### src/rtl/diag_ebus_pkg.sv
// Shared types and constants for the EBUS diagnostic-cycle master.
package diag_ebus_pkg;

  typedef enum logic [2:0] {
    IDLE    = 3'd0,
    SETUP   = 3'd1,
    STROBE  = 3'd2,
    HOLD    = 3'd3,
    WAIT    = 3'd4,
    CAPTURE = 3'd5,
    DONE    = 3'd6
  } state_t;

  // Octal function groups (function code bits 0:5) with dedicated decodes
  localparam logic [5:0] FUNC_GRP_LOAD_06X = 6'o06;
  localparam logic [5:0] FUNC_GRP_READ_13X = 6'o13;

  // Width of the shared phase/timeout counter
  localparam int CNT_W = 8;

  // Odd-parity check over data plus parity bit: 1 when the total count of ones is even
  function automatic logic odd_par_err(input logic [0:35] data, input logic par);
    return ~^{data, par};
  endfunction

endpackage

### src/rtl/diag_ebus_timer.sv
// Loadable down-counter shared by the SETUP, STROBE and WAIT phases.
// 'expired' is high while the count sits at zero.
module diag_ebus_timer
  import diag_ebus_pkg::*;
(
  input  logic             clk,
  input  logic             rst_n,
  input  logic             load,
  input  logic [CNT_W-1:0] load_val,
  output logic             expired
);

  logic [CNT_W-1:0] count_r;

  // Reload on phase entry, otherwise count down and park at zero
  always_ff @(posedge clk or negedge rst_n) begin
    if (!rst_n) begin
      count_r <= {CNT_W{1'b0}};
    end else if (load) begin
      count_r <= load_val;
    end else if (count_r != {CNT_W{1'b0}}) begin
      count_r <= count_r - {{(CNT_W-1){1'b0}}, 1'b1};
    end else begin
      count_r <= count_r;
    end
  end

  assign expired = (count_r == {CNT_W{1'b0}});

endmodule

### src/rtl/diag_ebus_master.sv
// EBUS diagnostic-function initiator: accepts one console request at a time,
// presents the function code, strobes it, and either holds write data on EBUS
// or waits (with timeout) for a responder and captures its data.
// All outputs are registered from the next-state decode so they track the
// FSM state without combinational glitches.
// Optional build macro: DIAG_EBUS_PARITY_EN adds ebusParIn, rspParErr and
// busConflict (parity check on captured data, sticky bus-contention flag).
module diag_ebus_master
  import diag_ebus_pkg::*;
#(
  parameter int SETUP_CYC   = 2,
  parameter int STROBE_CYC  = 3,
  parameter int TIMEOUT_CYC = 64
) (
  input  logic        eboxClk,
  input  logic        eboxResetN,
  input  logic        reqValid,
  output logic        reqReady,
  input  logic        reqWrite,
  input  logic [0:8]  reqFunc,
  input  logic [0:35] reqData,
  output logic        rspValid,
  output logic [0:35] rspData,
  output logic        rspTimeout,
  output logic [0:8]  diagFunc,
  output logic        diagStrobe,
  output logic        diagLoadFunc06X,
  output logic        diagReadFunc13X,
  output logic [0:35] ebusDataOut,
  output logic        ebusDriveEn,
  input  logic [0:35] ebusDataIn,
  input  logic        ebusResponderDrv
`ifdef DIAG_EBUS_PARITY_EN
  ,
  input  logic        ebusParIn,
  output logic        rspParErr,
  output logic        busConflict
`endif
);

  state_t           state_r;
  state_t           state_s;

  logic             hold_write_r;
  logic [0:8]       hold_func_r;
  logic [0:35]      hold_data_r;

  // Request fields as they will be seen in the upcoming state
  logic             nxt_write_s;
  logic [0:8]       nxt_func_s;
  logic [0:35]      nxt_data_s;
  logic             accept_s;

  logic             timer_load_s;
  logic [CNT_W-1:0] timer_val_s;
  logic             timer_expired_s;

  logic             ready_s;
  logic [0:8]       func_s;
  logic             strobe_s;
  logic             load06_s;
  logic             read13_s;
  logic             drive_s;
  logic [0:35]      data_out_s;
  logic             rsp_valid_s;
  logic             rsp_timeout_s;
  logic [0:35]      rsp_data_s;
`ifdef DIAG_EBUS_PARITY_EN
  logic             rsp_par_err_s;
`endif

  diag_ebus_timer u_timer (
    .clk      (eboxClk),
    .rst_n    (eboxResetN),
    .load     (timer_load_s),
    .load_val (timer_val_s),
    .expired  (timer_expired_s)
  );

  assign accept_s = (state_r == IDLE) && reqValid;

  // State register
  always_ff @(posedge eboxClk or negedge eboxResetN) begin
    if (!eboxResetN) begin
      state_r <= IDLE;
    end else begin
      state_r <= state_s;
    end
  end

  // Request holding registers, loaded only on acceptance in IDLE
  always_ff @(posedge eboxClk or negedge eboxResetN) begin
    if (!eboxResetN) begin
      hold_write_r <= 1'b0;
      hold_func_r  <= 9'o000;
      hold_data_r  <= 36'o0;
    end else if (accept_s) begin
      hold_write_r <= reqWrite;
      hold_func_r  <= reqFunc;
      hold_data_r  <= reqData;
    end else begin
      hold_write_r <= hold_write_r;
      hold_func_r  <= hold_func_r;
      hold_data_r  <= hold_data_r;
    end
  end

  // Next-state logic and phase-timer reload on every state change
  always_comb begin
    state_s     = state_r;
    timer_val_s = {CNT_W{1'b0}};
    case (state_r)
      IDLE: begin
        if (reqValid) state_s = SETUP;
        else          state_s = IDLE;
      end
      SETUP: begin
        if (timer_expired_s) state_s = STROBE;
        else                 state_s = SETUP;
      end
      STROBE: begin
        if (timer_expired_s) begin
          if (hold_write_r) state_s = HOLD;
          else              state_s = WAIT;
        end else begin
          state_s = STROBE;
        end
      end
      HOLD:    state_s = DONE;
      WAIT: begin
        // A responder seen on the last counted cycle still wins over timeout
        if (ebusResponderDrv)     state_s = CAPTURE;
        else if (timer_expired_s) state_s = DONE;
        else                      state_s = WAIT;
      end
      CAPTURE: state_s = DONE;
      DONE:    state_s = IDLE;
      default: state_s = IDLE;
    endcase
    case (state_s)
      SETUP:   timer_val_s = CNT_W'(SETUP_CYC - 1);
      STROBE:  timer_val_s = CNT_W'(STROBE_CYC - 1);
      WAIT:    timer_val_s = CNT_W'(TIMEOUT_CYC - 1);
      default: timer_val_s = {CNT_W{1'b0}};
    endcase
    timer_load_s = (state_s != state_r);
  end

  // Output decode for the upcoming state, registered below
  always_comb begin
    if (accept_s) begin
      nxt_write_s = reqWrite;
      nxt_func_s  = reqFunc;
      nxt_data_s  = reqData;
    end else begin
      nxt_write_s = hold_write_r;
      nxt_func_s  = hold_func_r;
      nxt_data_s  = hold_data_r;
    end
    ready_s       = 1'b0;
    func_s        = 9'o000;
    strobe_s      = 1'b0;
    drive_s       = 1'b0;
    read13_s      = 1'b0;
    rsp_valid_s   = 1'b0;
    rsp_timeout_s = 1'b0;
    case (state_s)
      IDLE: begin
        ready_s = 1'b1;
      end
      SETUP: begin
        func_s   = nxt_func_s;
        drive_s  = nxt_write_s;
        read13_s = ~nxt_write_s;
      end
      STROBE: begin
        func_s   = nxt_func_s;
        strobe_s = 1'b1;
        drive_s  = nxt_write_s;
        read13_s = ~nxt_write_s;
      end
      HOLD: begin
        func_s  = nxt_func_s;
        drive_s = nxt_write_s;
      end
      WAIT, CAPTURE: begin
        func_s   = nxt_func_s;
        read13_s = ~nxt_write_s;
      end
      DONE: begin
        rsp_valid_s   = 1'b1;
        rsp_timeout_s = (state_r == WAIT);
      end
      default: begin
        ready_s = 1'b1;
      end
    endcase
    load06_s = strobe_s & nxt_write_s & (nxt_func_s[0:5] == FUNC_GRP_LOAD_06X);
    read13_s = read13_s & (nxt_func_s[0:5] == FUNC_GRP_READ_13X);
    if (drive_s) data_out_s = nxt_data_s;
    else         data_out_s = 36'o0;
    if (state_r == CAPTURE) rsp_data_s = ebusDataIn;
    else                    rsp_data_s = 36'o0;
`ifdef DIAG_EBUS_PARITY_EN
    if (rsp_valid_s && (state_r == CAPTURE)) rsp_par_err_s = odd_par_err(ebusDataIn, ebusParIn);
    else                                     rsp_par_err_s = 1'b0;
`endif
  end

  // Registered outputs; response data is only updated on entry to DONE
  always_ff @(posedge eboxClk or negedge eboxResetN) begin
    if (!eboxResetN) begin
      reqReady        <= 1'b1;
      diagFunc        <= 9'o000;
      diagStrobe      <= 1'b0;
      diagLoadFunc06X <= 1'b0;
      diagReadFunc13X <= 1'b0;
      ebusDriveEn     <= 1'b0;
      ebusDataOut     <= 36'o0;
      rspValid        <= 1'b0;
      rspTimeout      <= 1'b0;
      rspData         <= 36'o0;
    end else begin
      reqReady        <= ready_s;
      diagFunc        <= func_s;
      diagStrobe      <= strobe_s;
      diagLoadFunc06X <= load06_s;
      diagReadFunc13X <= read13_s;
      ebusDriveEn     <= drive_s;
      ebusDataOut     <= data_out_s;
      rspValid        <= rsp_valid_s;
      rspTimeout      <= rsp_timeout_s;
      if (rsp_valid_s) rspData <= rsp_data_s;
      else             rspData <= rspData;
    end
  end

`ifdef DIAG_EBUS_PARITY_EN
  // Parity result qualified by rspValid, and sticky contention flag
  always_ff @(posedge eboxClk or negedge eboxResetN) begin
    if (!eboxResetN) begin
      rspParErr   <= 1'b0;
      busConflict <= 1'b0;
    end else begin
      rspParErr <= rsp_par_err_s;
      if (ebusDriveEn && ebusResponderDrv) busConflict <= 1'b1;
      else                                 busConflict <= busConflict;
    end
  end
`endif

endmodule

### config.mk
export PLATFORM = ihp-sg13g2
export DESIGN_NAME = diag_ebus_master
export DESIGN_NICKNAME = d
export VERILOG_FILES = /design/src/rtl/diag_ebus_pkg.sv /design/src/rtl/diag_ebus_timer.sv /design/src/rtl/diag_ebus_master.sv
export SDC_FILE = /design/constraint.sdc
export NUM_CORES = 1
export LEC_CHECK = 0
export BUFFER_PORTS_ARGS = -buffer_cell sg13g2_buf_2
export CORE_MARGIN = 20
export CORE_UTILIZATION = 56
export DETAILED_ROUTE_END_ITERATION = 7
export GPL_ROUTABILITY_DRIVEN = 0
export MAX_ROUTING_LAYER = Metal4
export PLACE_DENSITY = 0.91
export SYNTH_ARGS = -nofsm -noshare
export SYNTH_HDL_FRONTEND = slang
export SYNTH_HIERARCHICAL = 1
export SYNTH_SLANG_ARGS = --single-unit
### constraint.sdc
create_clock -name eboxClk -period 2.35 [get_ports eboxClk]
set_input_delay 0.235 -clock eboxClk [delete_from_list [all_inputs] [get_ports eboxClk]]
set_output_delay 0.235 -clock eboxClk [all_outputs]
set_load 0.05 [all_outputs]
### ihp-sg13g2_excerpts/config.mk
# From ihp-sg13g2/config.mk (excerpt)
# A value set with ?= is a default, which the design's own settings replace.
export DONT_USE_CELLS += \
sg13g2_lgcp_1 \
sg13g2_sighold \
sg13g2_slgcp_1 \
sg13g2_dfrbp_2
export IO_PLACER_V ?= Metal2
export IO_PLACER_H ?= Metal3
export MIN_ROUTING_LAYER    ?= Metal2
export MAX_ROUTING_LAYER    ?= Metal5
### ihp-sg13g2_excerpts/tech.lef
# From ihp-sg13g2/lef/sg13g2_tech.lef (excerpt)
LAYER Metal1
  TYPE ROUTING ;
  DIRECTION HORIZONTAL ;
  PITCH 0.42 ;
  WIDTH 0.16 ;
END Metal1
LAYER Metal2
  TYPE ROUTING ;
  DIRECTION VERTICAL ;
  PITCH 0.48 ;
  WIDTH 0.20 ;
END Metal2
LAYER Metal3
  TYPE ROUTING ;
  DIRECTION HORIZONTAL ;
  PITCH 0.42 ;
  WIDTH 0.20 ;
END Metal3
LAYER Metal4
  TYPE ROUTING ;
  DIRECTION VERTICAL ;
  PITCH 0.48 ;
  WIDTH 0.20 ;
END Metal4
LAYER Metal5
  TYPE ROUTING ;
  DIRECTION HORIZONTAL ;
  PITCH 0.42 ;
  WIDTH 0.20 ;
END Metal5
# From ihp-sg13g2/lef/sg13g2_stdcell.lef (excerpt)
SITE CoreSite
  CLASS CORE ;
  SIZE 0.48 BY 3.78 ;
END CoreSite
### ihp-sg13g2_excerpts/setRC.tcl
# From ihp-sg13g2/setRC.tcl (excerpt)
# kohm/um and pF/um, for estimates until the routed wires are extracted.
set_layer_rc -layer Metal2 -resistance 2.53519E-03 -capacitance 1.69121E-04
set_layer_rc -layer Metal3 -resistance 1.54329E-03 -capacitance 1.82832E-04
set_layer_rc -layer Metal4 -resistance 6.31424E-04 -capacitance 1.66454E-04
set_layer_rc -layer Metal5 -resistance 6.84051E-04 -capacitance 8.57431E-05
set_wire_rc -signal -resistance 2.07259E-03 -capacitance 1.73072E-04
set_wire_rc -clock -resistance 2.48603E-03 -capacitance 1.44812E-04
### ihp-sg13g2_excerpts/cells.lib
/* Excerpt of the cell library that the flow read, with its values unchanged. It holds, for a
   selection of cell families, the type with the most instances after synthesis of the first run. It
   also covers part of the worst setup path after synthesis of the first run. Some of that path's
   arcs have their delay table, with only the index points near the path's slews and loads. Of an
   arc's conditions, only those that set its delay on the path are kept. Everything else is left
   out. */
/* ihp-sg13g2/lib/sg13g2_stdcell_typ_1p20V_25C.lib */
library (sg13g2_stdcell_typ_1p20V_25C) {
  delay_model : table_lookup;
  capacitive_load_unit (1,pf);
  leakage_power_unit : "1pW";
  time_unit : "1ns";
  voltage_unit : "1V";
  nom_temperature : 25;
  nom_voltage : 1.2;
  operating_conditions (sg13g2_stdcell_typ_1p20V_25C) {
    process : 1;
    temperature : 25;
    voltage : 1.2;
  }
  lu_table_template (TIMING_DELAY_7x7ds1) {
    variable_1 : input_net_transition;
    variable_2 : total_output_net_capacitance;
  }
  cell (sg13g2_a22oi_1) {
    area : 10.8486;
    cell_leakage_power : 138.865;
    pin (Y) {
      direction : "output";
      function : "!((A1*A2)+(B1*B2))";
      timing () {
        related_pin : "B2";
        timing_sense : negative_unate;
        timing_type : combinational;
        when : "(A1 * !A2)";
        cell_rise (TIMING_DELAY_7x7ds1) {
          index_1 ("0.0186, 0.0966");
          index_2 ("0.001, 0.0234");
          values ( \
            "0.0488768, 0.181292", \
            "0.0767183, 0.216653" \
          );
        }
      }
    }
    pin (A1) {
      direction : "input";
      capacitance : 0.00310361;
    }
    pin (A2) {
      direction : "input";
      capacitance : 0.00309569;
    }
    pin (B1) {
      direction : "input";
      capacitance : 0.00303787;
    }
    pin (B2) {
      direction : "input";
      capacitance : 0.00301539;
    }
  }
  cell (sg13g2_and2_1) {
    area : 9.072;
    cell_leakage_power : 137.61;
    pin (X) {
      direction : "output";
      function : "(A*B)";
    }
    pin (A) {
      direction : "input";
      capacitance : 0.00254256;
    }
    pin (B) {
      direction : "input";
      capacitance : 0.00253612;
    }
  }
  cell (sg13g2_buf_4) {
    area : 14.5152;
    pin (X) {
      direction : "output";
      function : "A";
      timing () {
        related_pin : "A";
        timing_sense : positive_unate;
        timing_type : combinational;
        cell_fall (TIMING_DELAY_7x7ds1) {
          index_1 ("0.0186, 0.0966, 0.174");
          index_2 ("0.001, 0.0936, 0.156");
          values ( \
            "0.0624446, 0.126646, 0.162059", \
            "0.0998451, 0.165055, 0.200625", \
            "0.124525, 0.191821, 0.227359" \
          );
        }
      }
    }
    pin (A) {
      direction : "input";
      capacitance : 0.00370215;
    }
  }
  cell (sg13g2_dfrbpq_1) {
    area : 48.9888;
    cell_leakage_power : 510.516;
    pin (Q) {
      direction : "output";
      function : "IQ";
      timing () {
        related_pin : "CLK";
        timing_sense : non_unate;
        timing_type : rising_edge;
        cell_fall (TIMING_DELAY_7x7ds1) {
          index_1 ("0.0186, 0.0966, 0.174");
          index_2 ("0.001, 0.0234");
          values ( \
            "0.154285, 0.209118", \
            "0.191894, 0.246853", \
            "0.217177, 0.272107" \
          );
        }
      }
    }
    pin (CLK) {
      direction : "input";
      capacitance : 0.00276968;
    }
    pin (D) {
      direction : "input";
      capacitance : 0.00141962;
    }
    pin (RESET_B) {
      direction : "input";
      capacitance : 0.00508666;
    }
    ff (IQ,IQN) {
      clear : "RESET_B'";
      clocked_on : "CLK";
      next_state : "D";
    }
  }
  cell (sg13g2_inv_1) {
    area : 5.4432;
    cell_leakage_power : 63.0032;
    pin (Y) {
      direction : "output";
      function : "!(A)";
    }
    pin (A) {
      direction : "input";
      capacitance : 0.00286745;
    }
  }
  cell (sg13g2_mux2_1) {
    area : 18.144;
    cell_leakage_power : 246.339;
    pin (X) {
      direction : "output";
      function : "(!S*A0)+(S*A1)";
    }
    pin (A0) {
      direction : "input";
      capacitance : 0.00278055;
    }
    pin (A1) {
      direction : "input";
      capacitance : 0.00288461;
    }
    pin (S) {
      direction : "input";
      capacitance : 0.00505031;
    }
  }
  cell (sg13g2_nor2b_2) {
    area : 12.7008;
    pin (Y) {
      direction : "output";
      function : "!(A+!B_N)";
      timing () {
        related_pin : "A";
        timing_sense : negative_unate;
        timing_type : combinational;
        cell_rise (TIMING_DELAY_7x7ds1) {
          index_1 ("0.0186, 0.0966, 0.174");
          index_2 ("0.001, 0.0468");
          values ( \
            "0.0307219, 0.166918", \
            "0.0513053, 0.202243", \
            "0.0617032, 0.235822" \
          );
        }
      }
    }
    pin (A) {
      direction : "input";
      capacitance : 0.00567165;
    }
    pin (B_N) {
      direction : "input";
      capacitance : 0.00268047;
    }
  }
  cell (sg13g2_o21ai_1) {
    area : 9.072;
    pin (Y) {
      direction : "output";
      function : "!((A1+A2)*B1)";
      timing () {
        related_pin : "B1";
        timing_sense : negative_unate;
        timing_type : combinational;
        when : "(!A1 * A2)";
        cell_rise (TIMING_DELAY_7x7ds1) {
          index_1 ("0.0186, 0.0966");
          index_2 ("0.001, 0.0234");
          values ( \
            "0.0262113, 0.103863", \
            "0.049992, 0.147256" \
          );
        }
      }
    }
    pin (A1) {
      direction : "input";
      capacitance : 0.00337155;
    }
    pin (A2) {
      direction : "input";
      capacitance : 0.0033406;
    }
    pin (B1) {
      direction : "input";
      capacitance : 0.00320963;
    }
  }
}
### Yosys cells after proc, flatten, opt, wreduce, memory -nomap -nowiden

Cells that the tools add are included.

| storage, ports and cells | value |
|---|---|
| flip-flop bits (word level) | 145 |
| input port bits | 86 |
| output and inout bits | 88 |
| word-level logic and storage cells | 66 |

| operators by class | value |
|---|---|
| add/subtract/negate cells | 1 |
| equality and inequality tests | 14 |
| muxes and demuxes | 22 |
| bitwise logic cells | 4 |
| reductions and logical operators | 10 |

Operators with widths:

| kind | count |
|---|---|
| 36-bit two-way mux | 3 |
| 9-bit two-way mux | 2 |
| 6-bit one-hot mux with 3 select lines | 1 |
| 8-bit two-way mux | 2 |
| 3-bit equality test (second input constant) | 5 |
| 3-bit one-hot mux with 5 select lines | 1 |
| 3-bit by 2-bit equality test with 1-bit output (second input constant) | 4 |
| 8-bit logical NOT | 1 |
| 1-bit two-way mux | 8 |
| 8-bit nonzero test | 1 |
| 8-bit by 1-bit subtractor with 8-bit output (second input constant) | 1 |
| 3-bit by 1-bit equality test with 1-bit output (second input constant) | 2 |
| 6-bit by 3-bit equality test with 1-bit output (second input constant) | 1 |
| 6-bit by 4-bit equality test with 1-bit output (second input constant) | 1 |
| 2-bit two-way mux | 3 |
| 3-bit two-way mux | 2 |
| 6-bit OR reduction | 1 |
| 5-bit OR reduction | 1 |
| 4-bit OR reduction | 1 |
| 1-bit AND | 3 |
| 3-bit logical NOT | 1 |
| 3-bit inequality test | 1 |
| 3-bit OR reduction | 1 |
| 2-bit nonzero test | 1 |
| other kinds (3) | 3 |

### Depth between registers and ports, before layout

Gate-level depths: netlist of the first run.

| depth | value |
|---|---|
| depth after elaboration | 8 |
| gate-level depth with buffers | 11 |
| gate-level depth less buffers | 8 |

### Modules after synthesis

Netlist of the first run, hierarchy kept.

Modules (own cells, without submodules):

| module | times used | cells an instance | area an instance (µm²) | seq. area each (µm²) |
|---|---|---|---|---|
| diag_ebus_master | 1 | 400 | 9567.6 | 6711.5 |
| diag_ebus_timer | 1 | 46 | 791.0 | 391.9 |

### Worst setup path after synthesis of the first run

OpenSTA, ideal clock, no wires.

| timing path | value |
|---|---|
| kind | reg2reg |
| start | register u_timer.count_r[0] |
| end | register u_timer.count_r[5] |
| setup time | 0.128 ns |
| data arrival time | 1.413 ns |
| data required time | 2.222 ns |
| path slack | 0.809 ns |
| cell stages (with the launch flop) | 12 |
| path buffers | 3 |
| clock period less this slack | 1.541 ns |
| cell sequence | dfrbpq_1 > or4_1 > buf_4 > nor2b_2 > buf_1 > o21ai_1 > o21ai_1 > o21ai_1 > a22oi_1 > buf_1 > nor2_1 > a22oi_1 |

| between the ends | value |
|---|---|
| elaborated cells between the ends (all ways) | 16 |
| classes of those cells | add/sub (1); eq/ne (4); mux (8); reduce/logical (3) |

RTL lines:

| element | line | source |
|---|---|---|
| from (decl) | diag_ebus_timer.sv:13 | `logic [CNT_W-1:0] count_r;` |
| from (signal assigned) | diag_ebus_timer.sv:18 | `count_r <= {CNT_W{1'b0}};` |
| from (signal assigned) | diag_ebus_timer.sv:20 | `count_r <= load_val;` |
| from (signal assigned) | diag_ebus_timer.sv:22 | `count_r <= count_r - {{(CNT_W-1){1'b0}}, 1'b1};` |
| 8-bit logical NOT * | diag_ebus_timer.sv:28 | `assign expired = (count_r == {CNT_W{1'b0}});` |
| via timer_expired_s | diag_ebus_master.sv:56 | `logic timer_expired_s;` |
| 2-bit two-way mux | diag_ebus_master.sv:133 | `else if (timer_expired_s) state_s = DONE;` |
| 2-bit two-way mux | diag_ebus_master.sv:132 | `if (ebusResponderDrv) state_s = CAPTURE;` |
| 3-bit one-hot mux with 5 select lines * | diag_ebus_master.sv:112 | `case (state_r)` |
| 3-bit inequality test * | diag_ebus_master.sv:146 | `timer_load_s = (state_s != state_r);` |
| via timer_load_s | diag_ebus_master.sv:54 | `logic timer_load_s;` |
| 8-bit two-way mux or 2-bit nonzero test (tied branches) | n/a |  |

Mark *: on every way through the listed nets, which the timed path passes. The rest lies on a longest branch. The select of a mux whose other input is x is not followed.
A chain may end at the register's enable or synchronous reset.

### Final worst setup path of the first run

| timing path | value |
|---|---|
| start | register u_timer.count_r[0] |
| end | register u_timer.count_r[6] |

Same word-level chain as after synthesis.

### The excerpt's cells in the synthesized netlist of the first run

Cells by type:

| cell | count | total area (µm²) |
|---|---|---|
| dfrbpq_1 | 145 | 7103.4 |
| mux2_1 | 51 | 925.3 |
| and2_1 | 48 | 435.5 |
| inv_1 | 47 | 255.8 |
| a22oi_1 | 43 | 466.5 |
| o21ai_1 | 13 | 117.9 |
| buf_4 | 4 | 58.1 |
| nor2b_2 | 1 | 12.7 |
| other types (25) | 94 | 983.4 |
| total | 446 | 10358.6 |

### Worst setup path after synthesis of the first run, arc by arc

OpenSTA, ideal clock, no wires.

| start of the path | value |
|---|---|
| kind | reg2reg |
| clock arrival at the launching flip-flop | 0.0000 ns |

Arc by arc:

| cell | timing arc | edges | input transition (ns) | load capacitance (pF) | cell delay (ns) | output arrival (ns) |
|---|---|---|---|---|---|---|
| dfrbpq_1 | CLK -> Q | rise -> fall | 0.0000 | 0.0172 | 0.1848 | 0.1848 |
| or4_1 | A -> X | fall -> fall | 0.0608 | 0.0036 | 0.2104 | 0.3952 |
| buf_4 | A -> X | fall -> fall | 0.0438 | 0.0252 | 0.0914 | 0.4866 |
| nor2b_2 | A -> Y | fall -> rise | 0.0347 | 0.0149 | 0.0772 | 0.5638 |
| buf_1 | A -> X | rise -> rise | 0.0811 | 0.0290 | 0.1582 | 0.7220 |
| o21ai_1 | A1 -> Y | rise -> fall | 0.1265 | 0.0031 | 0.0899 | 0.8119 |
| o21ai_1 | B1 -> Y | fall -> rise | 0.0503 | 0.0035 | 0.0456 | 0.8574 |
| o21ai_1 | A2 -> Y | rise -> fall | 0.0771 | 0.0029 | 0.0655 | 0.9230 |
| a22oi_1 | B1 -> Y | fall -> rise | 0.0507 | 0.0183 | 0.1737 | 1.0967 |
| buf_1 | A -> X | rise -> rise | 0.1918 | 0.0298 | 0.1923 | 1.2889 |
| nor2_1 | A -> Y | rise -> fall | 0.1304 | 0.0030 | 0.0651 | 1.3540 |
| a22oi_1 | B2 -> Y | fall -> rise | 0.0412 | 0.0014 | 0.0594 | 1.4134 |

| end of the path | value |
|---|---|
| data arrival time | 1.4134 ns |
| data required time | 2.2225 ns |
| path slack | 0.8091 ns |

==> out/metrics.sh, run 1 <==
RUN_STATUS='finished, violations left'
FAILED_CHECKS='fanout limit'
FIN_UTIL_PCT=77.1
LAYOUT-AREA-OVERHEAD-VS-SYNTH_PCT=33.7
CRIT_PATH_MAX_FANOUT=8
LAYOUT_MIN_CYCLE_TIME_NS=1.93
NUM_TAP_CELLS=0
POST-PLACE-WS_NS=0.461
SYNTH_SEQUENTIAL_AREA_RATIO_PCT=68.6
ROUTEDWLPERCELL_UM=31.7
DRIVE_ABOVE_1_SHARE_PCT=29.9
SYNTH.MOST_COMMON_CELL='sg13g2_dfrbpq_1'
SYNTH_AREA_PER_CELL_SQ_UM=23.2
FINAL_ANTENNA_DIODE_COUNT=0
GRT_OVERFLOW_TOTAL=0
ANTENNA_FOUND_INITIAL=0
DETAIL-ROUTE-ANTENNA-NETS=0
INITIAL_CELL_DENSITY_OF_THE_CORE_PCT=57.6
DESIGN.CORE.AREA_SQ_UM=18000
CLOCK_SINKS=145
CP_DATA_REQUIRED_TIME_NS=2.65
CTS_TREE='built'
FINAL_HOLD_VIOL_COUNT=0
YOSYSUNIQUECELLTYPES=33
FINALMAXSLEWVIOLATIONS=0
TIGHTEST_SLEW_MARGIN_RELATIVE_TO_THE_LIMIT_PCT=85.8
SYNTH_CELLS=446
MAXCAPVIOLCOUNT=0
VIAS=4541
CTSLONGESTPATHBUFFERS=3
FILLCELLCOUNT=640
CRIT_PATH_START_KIND='register'
SETUP_VIOL=0
DESIGN.FINAL.NETS=843
SYNTH_XOR_AREA_SHARE_PCT=0.140
FINALCLOCKSKEW_NS=0.0106
ARRIVAL_TIME_REPORTED_FOR_THE_CRITICAL_PATH_ENDPOINT_NS=2.23
FLOORPLAN.DIE_AREA_SQ_UM=31000
POWER.SHARE.SEQUENTIAL_PCT=51.1
GRT_SETUP_UNREPAIRED='no'
DIE_HEIGHT_UM=176
DETAIL_ROUTE.WIRELENGTH_UM=24400
GROUTE.USAGE.OVERALL_PCT=14.0
FLOORPLAN.DIE.WIDTH_UM=176
CTS_BUFFERS=49
CTS.REPORTEDPATHS.CLKPINSLEW_NS=0.04
CLOCK_SHARE_OF_POWER_PCT=17.3
SYNTH_COMB_AREA_LEADER='simple AND/OR/NAND/NOR gates'
PORT-BUFFER-COUNT=173
SYNTH_COMPOUND_AREA_SHARE_PCT=7.06
SYNTHMUXAREASHARE_PCT=8.93
TOTAL_POWER_mW=9.98
DETAIL_ROUTE.DRC_VIOLATIONS=0
CRITICALPATHCATEGORY='reg -> reg'
P_SW_mW=2.99
CLOCK_LATENCY_NS=0.43
NETSWITCHINGFRACTION_PCT=30.0
NETLIST.TOP_CELL.BY_AREA='sg13g2_dfrbpq_1'
WORST_MAX_SLEW_PIN_SLEW_NS=0.355
FMAX_GHz=0.518
POSTSYNTH.TOPFLOPCELL='sg13g2_dfrbpq_1'
YS_FF_LATCH=145
SYNTH.YOSYS.WARNINGS=4
DP_HPWL_UM=16400
GRT_PASS1_VIAS=4561
DRT_FIRST_PASS_ITERS=4
NETLIST_TOP_CELLS_COUNT='sg13g2_dfrbpq_1, sg13g2_mux2_1, sg13g2_and2_1'
HOLD_PATH_CLASS='in -> reg'
NUM_IO_PINS=174
CELLLEAKAGEPOWER_nW=388
POWER_DENSITY_nW_PER_UM2=721
H-TREE-DEPTH=5
SETUP.WORST_PATH.END_CLASS='register'
WORST_SLACK_NS=0.420
DR.FIRST_ITER.DRC_COUNT=271
SYNTH_SIMPLE_GATE_AREA_SHARE_PCT=9.56
AVERAGE_VIAS_PER_PLACED_INSTANCE=5.90
FANOUT_VIOLATIONS=1
NETLIST.AREA_LEADER.SHARE_PCT=68.6
MIN_PERIOD_OVER_PERIOD_PCT=82.1
PWR-SHARE-COMB_PCT=31.6
INTERNAL-POWER_mW=6.99
MAX-VDD-IR-DROP_V=0.00770
NETLIST_TOP_CELLS_AREA='sg13g2_dfrbpq_1, sg13g2_mux2_1, sg13g2_a22oi_1, sg13g2_and2_1, sg13g2_inv_1'
FINAL.SETUP.TNS_NS=0
GRT_FIRST_PASS_WIRELENGTH_UM=34900
STD_CELL_ROWS=35
CLK_ROOT_BUFFER_CELL='sg13g2_buf_4'
CTS_SETUP_BUFFERS=0
SYN_AREA_SQ_UM=10400
LARGEST_NET_DEGREE_AT_THE_START_OF_GLOBAL_ROUTING=17
-- power by group through the flow --
stage / combinational (mW) / clock [mW] / sequential (mW)
after floorplan: 1.37 / 0 / 5.93
final: 3.15 / 1.73 / 5.10
after CTS: 3.08 / 1.74 / 5.09
after global placement: 2.92 / 0 / 5.07
after global routing: 3.35 / 1.87 / 5.16
after detailed placement: 3.04 / 0 / 5.11
-- path summary, 6_finish.rpt --
check	from	endpoint	slack (ns)	cells after the start
max	u_timer/count_r[0]	u_timer/count_r[6]	0.42	10
min	ebusDataIn[35]	rspData[35]	0.01	3
max reg2reg	u_timer/count_r[0]	u_timer/count_r[6]	0.42	10
min reg2reg	hold_func_r[5]	diagReadFunc13X	0.32	2
max in group asynchronous	eboxResetN	rspData[4]	1.53	4
min in group asynchronous	eboxResetN	hold_func_r[1]	0.07	1
-- per-layer routing --
layer / vias up / GRT usage, % / wire length (um)
Metal1: 2255 / - / -
Metal4: 0 / 0.323 / 892
Metal3: 148 / 15.1 / 10300
Metal5: - / - / 0
Metal2: 2138 / 26.3 / 13300
-- sequential cells by signal (all words and copies together) (netlist names), 3 cells and up --
signal / flops
ebusDataOut: 36
hold_data_r: 36
rspData: 36
diagFunc: 9
hold_func_r: 9
u_timer/count_r: 8
state_r: 3
-- through the flow --
stage | cell area [sq um] | hold slack, ns | std cells
floorplan | 10400 | 0.278 | 447
global placement | 12000 | 0.294 | 652
detailed placement | 12000 | 0.307 | 652
CTS | 13500 | 0.000249 | 747
global route | 13800 | -0.00149 | 770
finish | 13800 | 0.0132 | 770
-- what timing repair did --
item                                   in CTS  in global routing
resized for setup                           0                  0
endpoints found under the hold margin      31                 23
hold buffers                               31                 23
-- cell type report --
| class | instances | area (sq um) | area share, % |
|---|---|---|---|
| multi-input cells | 227 | 2660 | 19.2 |
| flip-flops and latches | 145 | 7100 | 51.3 |
| inverters | 47 | 256 | 1.85 |
| tie cells | 2 | 14.5 | 0.105 |
| clock buffers | 49 | 856 | 6.18 |
| repair buffers | 285 | 2870 | 20.8 |
| clock inverters | 15 | 81.6 | 0.590 |
-- kinds of logic (layout without fill, tap and decap cells) --
logic type	Yosys count	count (layout)
other	1	2
AOI/OAI and AO/OA	70	70
buffers and inverters	73	396
DFF	145	145
muxes	51	51
xor gates and xnor gates	1	1
and+or+nand+nor	105	105
-- worst max-delay path: stages, from the launching register on --
cell and delay, ns:
sg13g2_dfrbpq_1 0.22, sg13g2_or4_1 0.32, sg13g2_nor2b_2 0.17, sg13g2_buf_1 0.19, sg13g2_nor2_1 0.10, sg13g2_nand2_1 0.06
sg13g2_o21ai_1 0.05, sg13g2_a22oi_1 0.20, sg13g2_buf_1 0.16, sg13g2_buf_1 0.16, sg13g2_mux2_1 0.19
-- cells in the final DEF, fill, tap and decap left out, drive strengths merged, types with 2 or more instances in the layout --
cell,Yosys,final
buf,26,280
dfrbpq,145,145
inv,47,62
dlygate4sd3,0,54
mux2,51,51
and2,48,48
a22oi,43,43
o21ai,13,13
nor2,10,10
nand2b,9,9
nand2,9,9
a21oi,9,9
nor3,8,8
nor2b,7,7
a21o,4,4
nor4,4,4
or3,3,3
nand3,2,2
tielo,1,2
Note: power is estimated with default switching activity, not from simulation.
==> inputs of run 2 (changes only) <==
Settings changed: ABC_AREA set to 1, CORE_UTILIZATION 56 to 47, PLACE_DENSITY 0.91 to 0.82.
Clock period 2.35 ns to 1.7 ns, I/O delays scaled along.
==> run 2 against run 1 <==
  * The run ends with fanout limit, setup timing unresolved
  * Sequential cell count is the same
  * Clock power grew 130%
  * Critical path depth grew 7
  * Synthesized cell count grew 9.9%
  * Via count grew 4.2%
  * Critical path type unchanged
  * Critical endpoint is now u_timer/count_r[3]
  * Largest cell class unchanged
==> out/metrics.sh, run 2 <==
CLK_ROOT_BUFFER_CELL='sg13g2_buf_8'
ANTENNA_FOUND_INITIAL=0  # unchanged
CTS.REPORTEDPATHS.CLKPINSLEW_NS=0.02  # -0.02 ns
CLOCK_LATENCY_NS=0.37  # -0.06 ns
FLOORPLAN.DIE_AREA_SQ_UM=35900  # +16%
H-TREE-DEPTH=5  # unchanged
SYN_AREA_SQ_UM=10500  # +1.4%
FLOORPLAN.DIE.WIDTH_UM=190  # +7.7%
SYNTH.MOST_COMMON_CELL='sg13g2_dfrbpq_1'
FINAL_ANTENNA_DIODE_COUNT=0  # unchanged
MIN_PERIOD_OVER_PERIOD_PCT=107  # +25 points
FINAL_COMMON_CELL='sg13g2_buf_2'
NUM_TAP_CELLS=0  # unchanged
FANOUT_VIOLATIONS=1  # unchanged
CRITPATHSLOWESTCELL='sg13g2_dfrbpq_2'
DETAIL-ROUTE-ANTENNA-NETS=0  # unchanged
R2R_START='u_timer/count_r[1]'
WORST_R2R_END='u_timer/count_r[3]'
CLOCK_SINKS=145  # unchanged
USE_METAL2_PCT=22.8  # -3.5 points
CTS_BUFFERS=49  # unchanged
GRT_USE_METAL3_PCT=13.5  # -1.6 points
GRT-BUSIEST-LAYER='Metal2'
NETLIST.TOP_CELL.BY_AREA='sg13g2_dfrbpq_1'
CELLLEAKAGEPOWER_nW=551  # +42%
FAILED_CHECKS='fanout limit, setup timing'
FILLCELLCOUNT=839  # +31%
GRT_PASS1_VIAS=4963  # +8.8%
STD_CELL_ROWS=38  # +8.6%
FMAX_GHz=0.550  # +6.2%
YOSYSUNIQUECELLTYPES=25  # -24%
DESIGN.CORE.AREA_SQ_UM=21400  # +19%
ARRIVAL_TIME_REPORTED_FOR_THE_CRITICAL_PATH_ENDPOINT_NS=2.07  # -0.16 ns
CRITICAL_PATH.CELL_CHAIN='nor2_2, nand3_1, nor3_2, nand3b_1, inv_2, inv_2, nand3_1, nand3_1, nor2b_2, inv_2, o21ai_1, nand2_2, buf_1, buf_8, a21oi_2, nand2_1, nand2_1'
AVERAGE_VIAS_PER_PLACED_INSTANCE=5.54  # -6.0%
CRIT_PATH_MAX_FANOUT=6  # -2
LARGEST_NET_DEGREE_AT_THE_START_OF_GLOBAL_ROUTING=17  # unchanged
CP_DATA_REQUIRED_TIME_NS=1.95  # -0.70 ns
MAX-VDD-IR-DROP_V=0.0480  # +520%
DRT_FIRST_PASS_ITERS=4  # unchanged
INITIAL_CELL_DENSITY_OF_THE_CORE_PCT=49.0  # -8.6 points
SYNTH.YOSYS.WARNINGS=4  # unchanged
POSTSYNTH.TOPFLOPCELL='sg13g2_dfrbpq_1'
CP_TOP_FAMILY='simple AND/OR/NAND/NOR gates'
WORST_HOLD_STARTPOINT='ebusDataIn[4]'
FINAL_HOLD_VIOL_COUNT=0  # unchanged
NETLIST_TOP_CELLS_AREA='sg13g2_dfrbpq_1, sg13g2_mux2_1, sg13g2_nand2_1, sg13g2_o21ai_1, sg13g2_nor2b_2'
MAX_STAGE_DELAY_NS=0.19  # -0.13 ns
TOTAL_POWER_mW=16.4  # +64%
CRITICALPATHCATEGORY='reg -> reg'
YS_FF_LATCH=145  # unchanged
MAXCAPVIOLCOUNT=0  # unchanged
GRT_OVERFLOW_TOTAL=0  # unchanged
GRT_SETUP_UNREPAIRED='yes'
R2R_SLACK_NS=-0.12  # -0.54 ns
POWER_DENSITY_nW_PER_UM2=1070  # +49%
DRIVE_ABOVE_1_SHARE_PCT=37.8  # +8.0 points
SETUP.WORST_PATH.END_CLASS='register'
VIAS=4733  # +4.2%
R2R_CELLS=17  # +7
MIN_PATH_CELLS=3  # unchanged
NETLIST.AREA_LEADER.SHARE_PCT=67.6  # -0.97 points
WORSTHOLDENDPOINT='rspData[4]'
TIGHTEST_SLEW_MARGIN_RELATIVE_TO_THE_LIMIT_PCT=90.2  # +4.3 points
GROUTE.USAGE.OVERALL_PCT=12.2  # -1.8 points
ROUTEDWLPERCELL_UM=28.7  # -9.6%
METAL4_ROUTING_RESOURCE_USAGE_AFTER_GLOBAL_ROUTING_PCT=0.0372  # -0.29 points
CTS_TREE='built'
LAYOUT.CELLS.MOST_COMMON_LIST='sg13g2_buf_2, sg13g2_dfrbpq_1, sg13g2_inv_1'
NUM_IO_PINS=174  # unchanged
PORT-BUFFER-COUNT=173  # unchanged
HOLD_PATH_CLASS='in -> reg'
SYNTH_CELLS=490  # +9.9%
LAYOUT_MIN_CYCLE_TIME_NS=1.82  # -0.112 ns
FIN_HOLD_WS_NS=0.0162  # +0.00299 ns
WORST_SLACK_NS=-0.118  # -0.538 ns
SYNTH_AREA_PER_CELL_SQ_UM=21.4  # -7.7%
CTSLONGESTPATHBUFFERS=3  # unchanged
FINALCLOCKSKEW_NS=0.0103  # -0.000281 ns
GRT_FIRST_PASS_WIRELENGTH_UM=36200  # +3.9%
WORST_MAX_SLEW_PIN_SLEW_NS=0.246  # -0.109 ns
LARGESTREGISTERS='ebusDataOut x36, hold_data_r x36, rspData x36'
FINALMAXSLEWVIOLATIONS=0  # unchanged
DR.FIRST_ITER.DRC_COUNT=301  # +11%
SYNTH_SEQUENTIAL_AREA_RATIO_PCT=67.6  # -0.97 points
DETAIL_ROUTE.WIRELENGTH_UM=24500  # +0.32%
CRIT_PATH_START_KIND='register'
RUN_STATUS='finished, violations left'
CRITPATHBUFINV=5  # +2
NETLIST_TOP_CELLS_COUNT='sg13g2_dfrbpq_1, sg13g2_nand2_1, sg13g2_inv_1'
DP_HPWL_UM=16200  # -1.1%
DESIGN.FINAL.NETS=927  # +10%
LAYOUT-AREA-OVERHEAD-VS-SYNTH_PCT=45.4
DIE_HEIGHT_UM=190  # +7.7%
DETAIL_ROUTE.DRC_VIOLATIONS=0  # unchanged
SETUP_VIOL=44  # +44
-- run 2: cell types whose count changed after synthesis, moves of 7 or more --
cell             delta
sg13g2_o21ai_1     +33
sg13g2_nand3_1     +13
sg13g2_mux2_1      -10
sg13g2_and2_1      -48
sg13g2_nand2_1     +62
sg13g2_nor2b_2     +31
sg13g2_inv_1       +15
sg13g2_nand2b_1     -7
sg13g2_nor2b_1     +16
sg13g2_a22oi_1     -43
sg13g2_buf_2        -7
-- run 2: area by class of cell --
| type | count | area, sq um | area share, % |
|---|---|---|---|
| sequential | 145 | 7110 | 46.5 |
| timing repair buffer | 317 | 3350 | 22.0 |
| multi-input combinational | 263 | 2850 | 18.7 |
| clock buffer | 49 | 1500 | 9.85 |
| inverter | 63 | 363 | 2.38 |
| clock inverter | 15 | 81.6 | 0.535 |
| tie | 2 | 14.5 | 0.0950 |
-- run 2: stage by stage --
stage	setup slack (ns)	utilization [%]	TNS [ns]	area, sq um	cells
after floorplan	-0.0788	-	-1.84	10600	491
after global placement	0.0393	57.8	0	12400	709
after detailed placement	-0.0655	57.8	-0.207	12400	709
after CTS	0.0107	69.4	0	14900	831
after global routing	-0.260	71.2	-10.52	15300	854
final	-0.118	71.2	-1.77	15300	854
-- run 2: worst reg2reg max path: stages, from the launching register on --
cell	delay, ns
sg13g2_dfrbpq_2	0.19
sg13g2_nor2_2	0.06
sg13g2_nand3_1	0.14
sg13g2_nor3_2	0.15
sg13g2_nand3b_1	0.15
sg13g2_inv_2	0.07
sg13g2_inv_2	0.04
sg13g2_nand3_1	0.05
sg13g2_nand3_1	0.11
sg13g2_nor2b_2	0.14
sg13g2_inv_2	0.05
sg13g2_o21ai_1	0.11
sg13g2_nand2_2	0.11
sg13g2_buf_1	0.10
sg13g2_buf_8	0.08
sg13g2_a21oi_2	0.06
sg13g2_nand2_1	0.06
sg13g2_nand2_1	0.04
-- run 2: per-layer routing --
metal   vias to the layer above  wire [um]
Metal2                     2207      13300
Metal4                        0        682
Metal1                     2387          -
Metal3                      139      10500
Metal5                        -          0
-- run 2: worst max path at each step --
| stage | start | endpoint | cells past startpoint |
|---|---|---|---|
| 4_1_cts | u_timer/count_r[2] | rspData[11] | 14 |
| 3_3_place_gp | u_timer/count_r[1] | u_timer/count_r[3] | 17 |
| 3_5_place_dp | u_timer/count_r[1] | u_timer/count_r[2] | 17 |
| 2_1_floorplan | u_timer/count_r[1] | u_timer/count_r[0] | 15 |
| 5_1_grt | u_timer/count_r[1] | u_timer/count_r[3] | 17 |
| 6_report | u_timer/count_r[1] | u_timer/count_r[3] | 17 |
-- run 2: kinds of logic after synthesis --
family | after synthesis | synth area share, %
simple gates | 170 | 14.7
flops | 145 | 67.6
buf+inv | 81 | 6.01
compound gates | 51 | 4.40
mux | 41 | 7.08
xor+xnor | 1 | 0.138
other cells | 1 | 0.0691
-- run 2: power breakdown --
group	switching [mW]	internal [mW]
Combinational	3.07	2.34
Clock	1.20	2.81
Sequential	0.369	6.61
Total	4.65	11.8
-- run 2: what timing repair did --
item                                   in CTS  in global routing
setup buffers                               4                 21
endpoints found under the hold margin      54                  3
setup endpoints to repair                  17                 61
pin swaps                                   4                 13
gates resized for setup                     2                 43
hold buffers                               54                  3
==> inputs of run 3 (changes only) <==
Settings changed: CORE_ASPECT_RATIO set to 0.9, CORE_UTILIZATION 47 to 56, PLACE_DENSITY 0.82 to 0.91.
Clock period 1.7 ns to 2.23 ns, I/O delays scaled along.
==> run 3 against run 2 <==
  * The flow finishes with violations (fanout limit)
  * Combinational power down 34%
  * Clock skew is essentially flat
  * Die area shrank 13%
  * Sequential share of layout area is 4.8 points higher
  * Critical path depth decreased by 1
  * Critical endpoint is now ebusDataOut[16]
  * Largest cell class unchanged
==> out/metrics.sh, run 3 (same netlist as run 2, synthesis figures left out) <==
DP_HPWL_UM=16900  # +4.6%
GRT_OVERFLOW_TOTAL=0  # unchanged
WORST_HOLD_STARTPOINT='ebusDataIn[21]'
TOTAL_POWER_mW=12.0  # -27%
WORST_SLACK_NS=0.0896  # +0.207 ns
FINAL_ANTENNA_DIODE_COUNT=0  # unchanged
ANTENNA_FOUND_INITIAL=0  # unchanged
NUM_TAP_CELLS=0  # unchanged
AVERAGE_VIAS_PER_PLACED_INSTANCE=5.84  # +5.4%
GRT_PASS1_VIAS=4715  # -5.0%
R2R_CELLS=16  # -1
FILLCELLCOUNT=631  # -25%
ROUTEDWLPERCELL_UM=31.5  # +10%
CP_TOP_FAMILY='simple AND/OR/NAND/NOR gates'
POWER_DENSITY_nW_PER_UM2=866  # -19%
CP_DATA_REQUIRED_TIME_NS=2.46  # +0.51 ns
DR.FIRST_ITER.DRC_COUNT=254  # -16%
FAILED_CHECKS='fanout limit'
CELLLEAKAGEPOWER_nW=394  # -28%
LAYOUT_MIN_CYCLE_TIME_NS=2.14  # +0.323 ns
H-TREE-DEPTH=5  # unchanged
DETAIL-ROUTE-ANTENNA-NETS=0  # unchanged
MAX_STAGE_DELAY_NS=0.21  # +0.02 ns
FMAX_GHz=0.467  # -15%
FIN_UTIL_PCT=77.1  # +5.9 points
R2R_SLACK_NS=0.09  # +0.21 ns
CRITICAL_PATH_DEPTH=16  # -1
DESIGN.CORE.AREA_SQ_UM=18000  # -16%
LARGESTREGISTERS='ebusDataOut x36, hold_data_r x36, rspData x36'
CTS.REPORTEDPATHS.CLKPINSLEW_NS=0.03  # about the same
FLOORPLAN.DIE_AREA_SQ_UM=31300  # -13%
CTSLONGESTPATHBUFFERS=3  # unchanged
FINALMAXSLEWVIOLATIONS=0  # unchanged
DRIVE_ABOVE_1_SHARE_PCT=35.2  # -2.6 points
DRT_FIRST_PASS_ITERS=4  # unchanged
TIGHTEST_SLEW_MARGIN_RELATIVE_TO_THE_LIMIT_PCT=90.0  # -0.21 points
WORST_R2R_END='ebusDataOut[16]'
LARGEST_NET_DEGREE_AT_THE_START_OF_GLOBAL_ROUTING=17  # unchanged
DIE_HEIGHT_UM=170  # -10%
FINALCLOCKSKEW_NS=0.00990  # -0.000390 ns
SETUP_VIOL=0  # -100%
FLOORPLAN.DIE.WIDTH_UM=184  # -2.7%
CRIT_START='u_timer/count_r[0]'
CRITICAL_PATH.CELL_CHAIN='nor2_2, nand3_1, nor3_2, nand3b_1, inv_1, inv_1, nor2_1, nor2b_2, nor2_2, nand2_1, nand3_1, nand2_1, nand2_2, buf_8, buf_1, nor2b_2'
LAYOUT.CELLS.MOST_COMMON_LIST='sg13g2_buf_2, sg13g2_dfrbpq_1, sg13g2_inv_1'
RUN_STATUS='finished, violations left'
GROUTE.USAGE.OVERALL_PCT=14.2  # +2.0 points
TIMING_ENDPOINT_OF_THE_CRITICAL_PATH='ebusDataOut[16]'
CLK_ROOT_BUFFER_CELL='sg13g2_buf_8'
STD_CELL_ROWS=33  # -13%
CRIT_PATH_MAX_FANOUT=8  # +2
CTS_TREE='built'
MAX-VDD-IR-DROP_V=0.00777  # -84%
CRIT_PATH_START_KIND='register'
FANOUT_VIOLATIONS=1  # unchanged
CRITPATHSLOWESTCELL='sg13g2_dfrbpq_1'
DESIGN.FINAL.NETS=843  # -9.1%
CLOCK_SINKS=145  # unchanged
VIAS=4500  # -4.9%
LAYOUT-AREA-OVERHEAD-VS-SYNTH_PCT=31.8
FINAL_COMMON_CELL='sg13g2_buf_2'
MIN_PERIOD_OVER_PERIOD_PCT=96.0  # -11 points
NUM_IO_PINS=174  # unchanged
INITIAL_CELL_DENSITY_OF_THE_CORE_PCT=58.5  # +9.5 points
DETAIL_ROUTE.DRC_VIOLATIONS=0  # unchanged
FINAL_HOLD_VIOL_COUNT=0  # unchanged
GRT_FIRST_PASS_WIRELENGTH_UM=35700  # -1.4%
WORST_MAX_SLEW_PIN_SLEW_NS=0.252  # +0.00529 ns
R2R_START='u_timer/count_r[0]'
HOLD_PATH_CLASS='in -> reg'
CRITPATHBUFINV=4  # -1
ARRIVAL_TIME_REPORTED_FOR_THE_CRITICAL_PATH_ENDPOINT_NS=2.37  # +0.30 ns
PORT-BUFFER-COUNT=173  # unchanged
CTS_BUFFERS=49  # unchanged
MAXCAPVIOLCOUNT=0  # unchanged
CLOCK_LATENCY_NS=0.37  # about the same
POST-PLACE-WS_NS=0.151  # +0.217 ns
CRITICALPATHCATEGORY='reg -> reg'
SETUP.WORST_PATH.END_CLASS='register'
DETAIL_ROUTE.WIRELENGTH_UM=24300  # -0.85%
==> run 3: repair_timing <==
item,4_1_cts,5_1_grt
hold buffers,0,0
endpoints found under the hold margin,0,0
setup buffers,0,9
gates resized for setup,0,4
endpoints found under the setup margin,0,44
==> run 3: worst min path at each step <==
stage                                end  slack [ns]  depth (start not counted)
after floorplan           hold_func_r[0]        0.29                          2
after global placement        rspData[1]        0.28                          2
after detailed placement     rspData[33]        0.28                          2
after CTS                    rspData[16]        0.02                          3
after global routing         rspData[16]        0.01                          3
final                        rspData[21]        0.04                          3
==> run 3: power by group <==
group	switching [mW]	total, mW	internal [mW]
Clock	0.949	3.09	2.14
Combinational	2.23	3.59	1.36
Sequential	0.279	5.32	5.04
Total	3.46	12.0	8.54
==> run 3: final cells by class <==
cell class                 instances  area (sq um)  share of cell area, %
timing repair buffer             233          2030                   14.7
sequential                       145          7100                   51.3
clock buffer                      49          1500                   10.9
tie                                2          14.5                  0.105
inverter                          63           345                   2.49
multi-input combinational        263          2770                   20.0
clock inverter                    15          81.6                  0.589
==> run 3: worst reg2reg max path: stages (launching register included) <==
cell	delay (ns)
sg13g2_dfrbpq_1	0.21
sg13g2_nor2_2	0.11
sg13g2_nand3_1	0.20
sg13g2_nor3_2	0.16
sg13g2_nand3b_1	0.15
sg13g2_inv_1	0.11
sg13g2_inv_1	0.07
sg13g2_nor2_1	0.06
sg13g2_nor2b_2	0.12
sg13g2_nor2_2	0.08
sg13g2_nand2_1	0.08
sg13g2_nand3_1	0.20
sg13g2_nand2_1	0.08
sg13g2_nand2_2	0.07
sg13g2_buf_8	0.09
sg13g2_buf_1	0.16
sg13g2_nor2b_2	0.07
==> run 3: metal layers <==
layer | wire length (um) | track usage (%)
Metal5 | 0 | -
Metal3 | 10700 | 15.9
Metal2 | 12900 | 25.9
Metal4 | 769 | 0.218
==> run 3: stage by stage <==
stage / cells / TNS (ns) / hold slack (ns) / instance area (sq um)
2_1_floorplan: 491 / 0 / 0.288 / 10500
3_3_place_gp: 697 / 0 / 0.277 / 12200
3_5_place_dp: 697 / 0 / 0.280 / 12200
4_1_cts: 761 / 0 / 0.0192 / 13800
5_1_grt: 770 / -0.771 / 0.0122 / 13900
6_report: 770 / 0 / 0.0393 / 13900
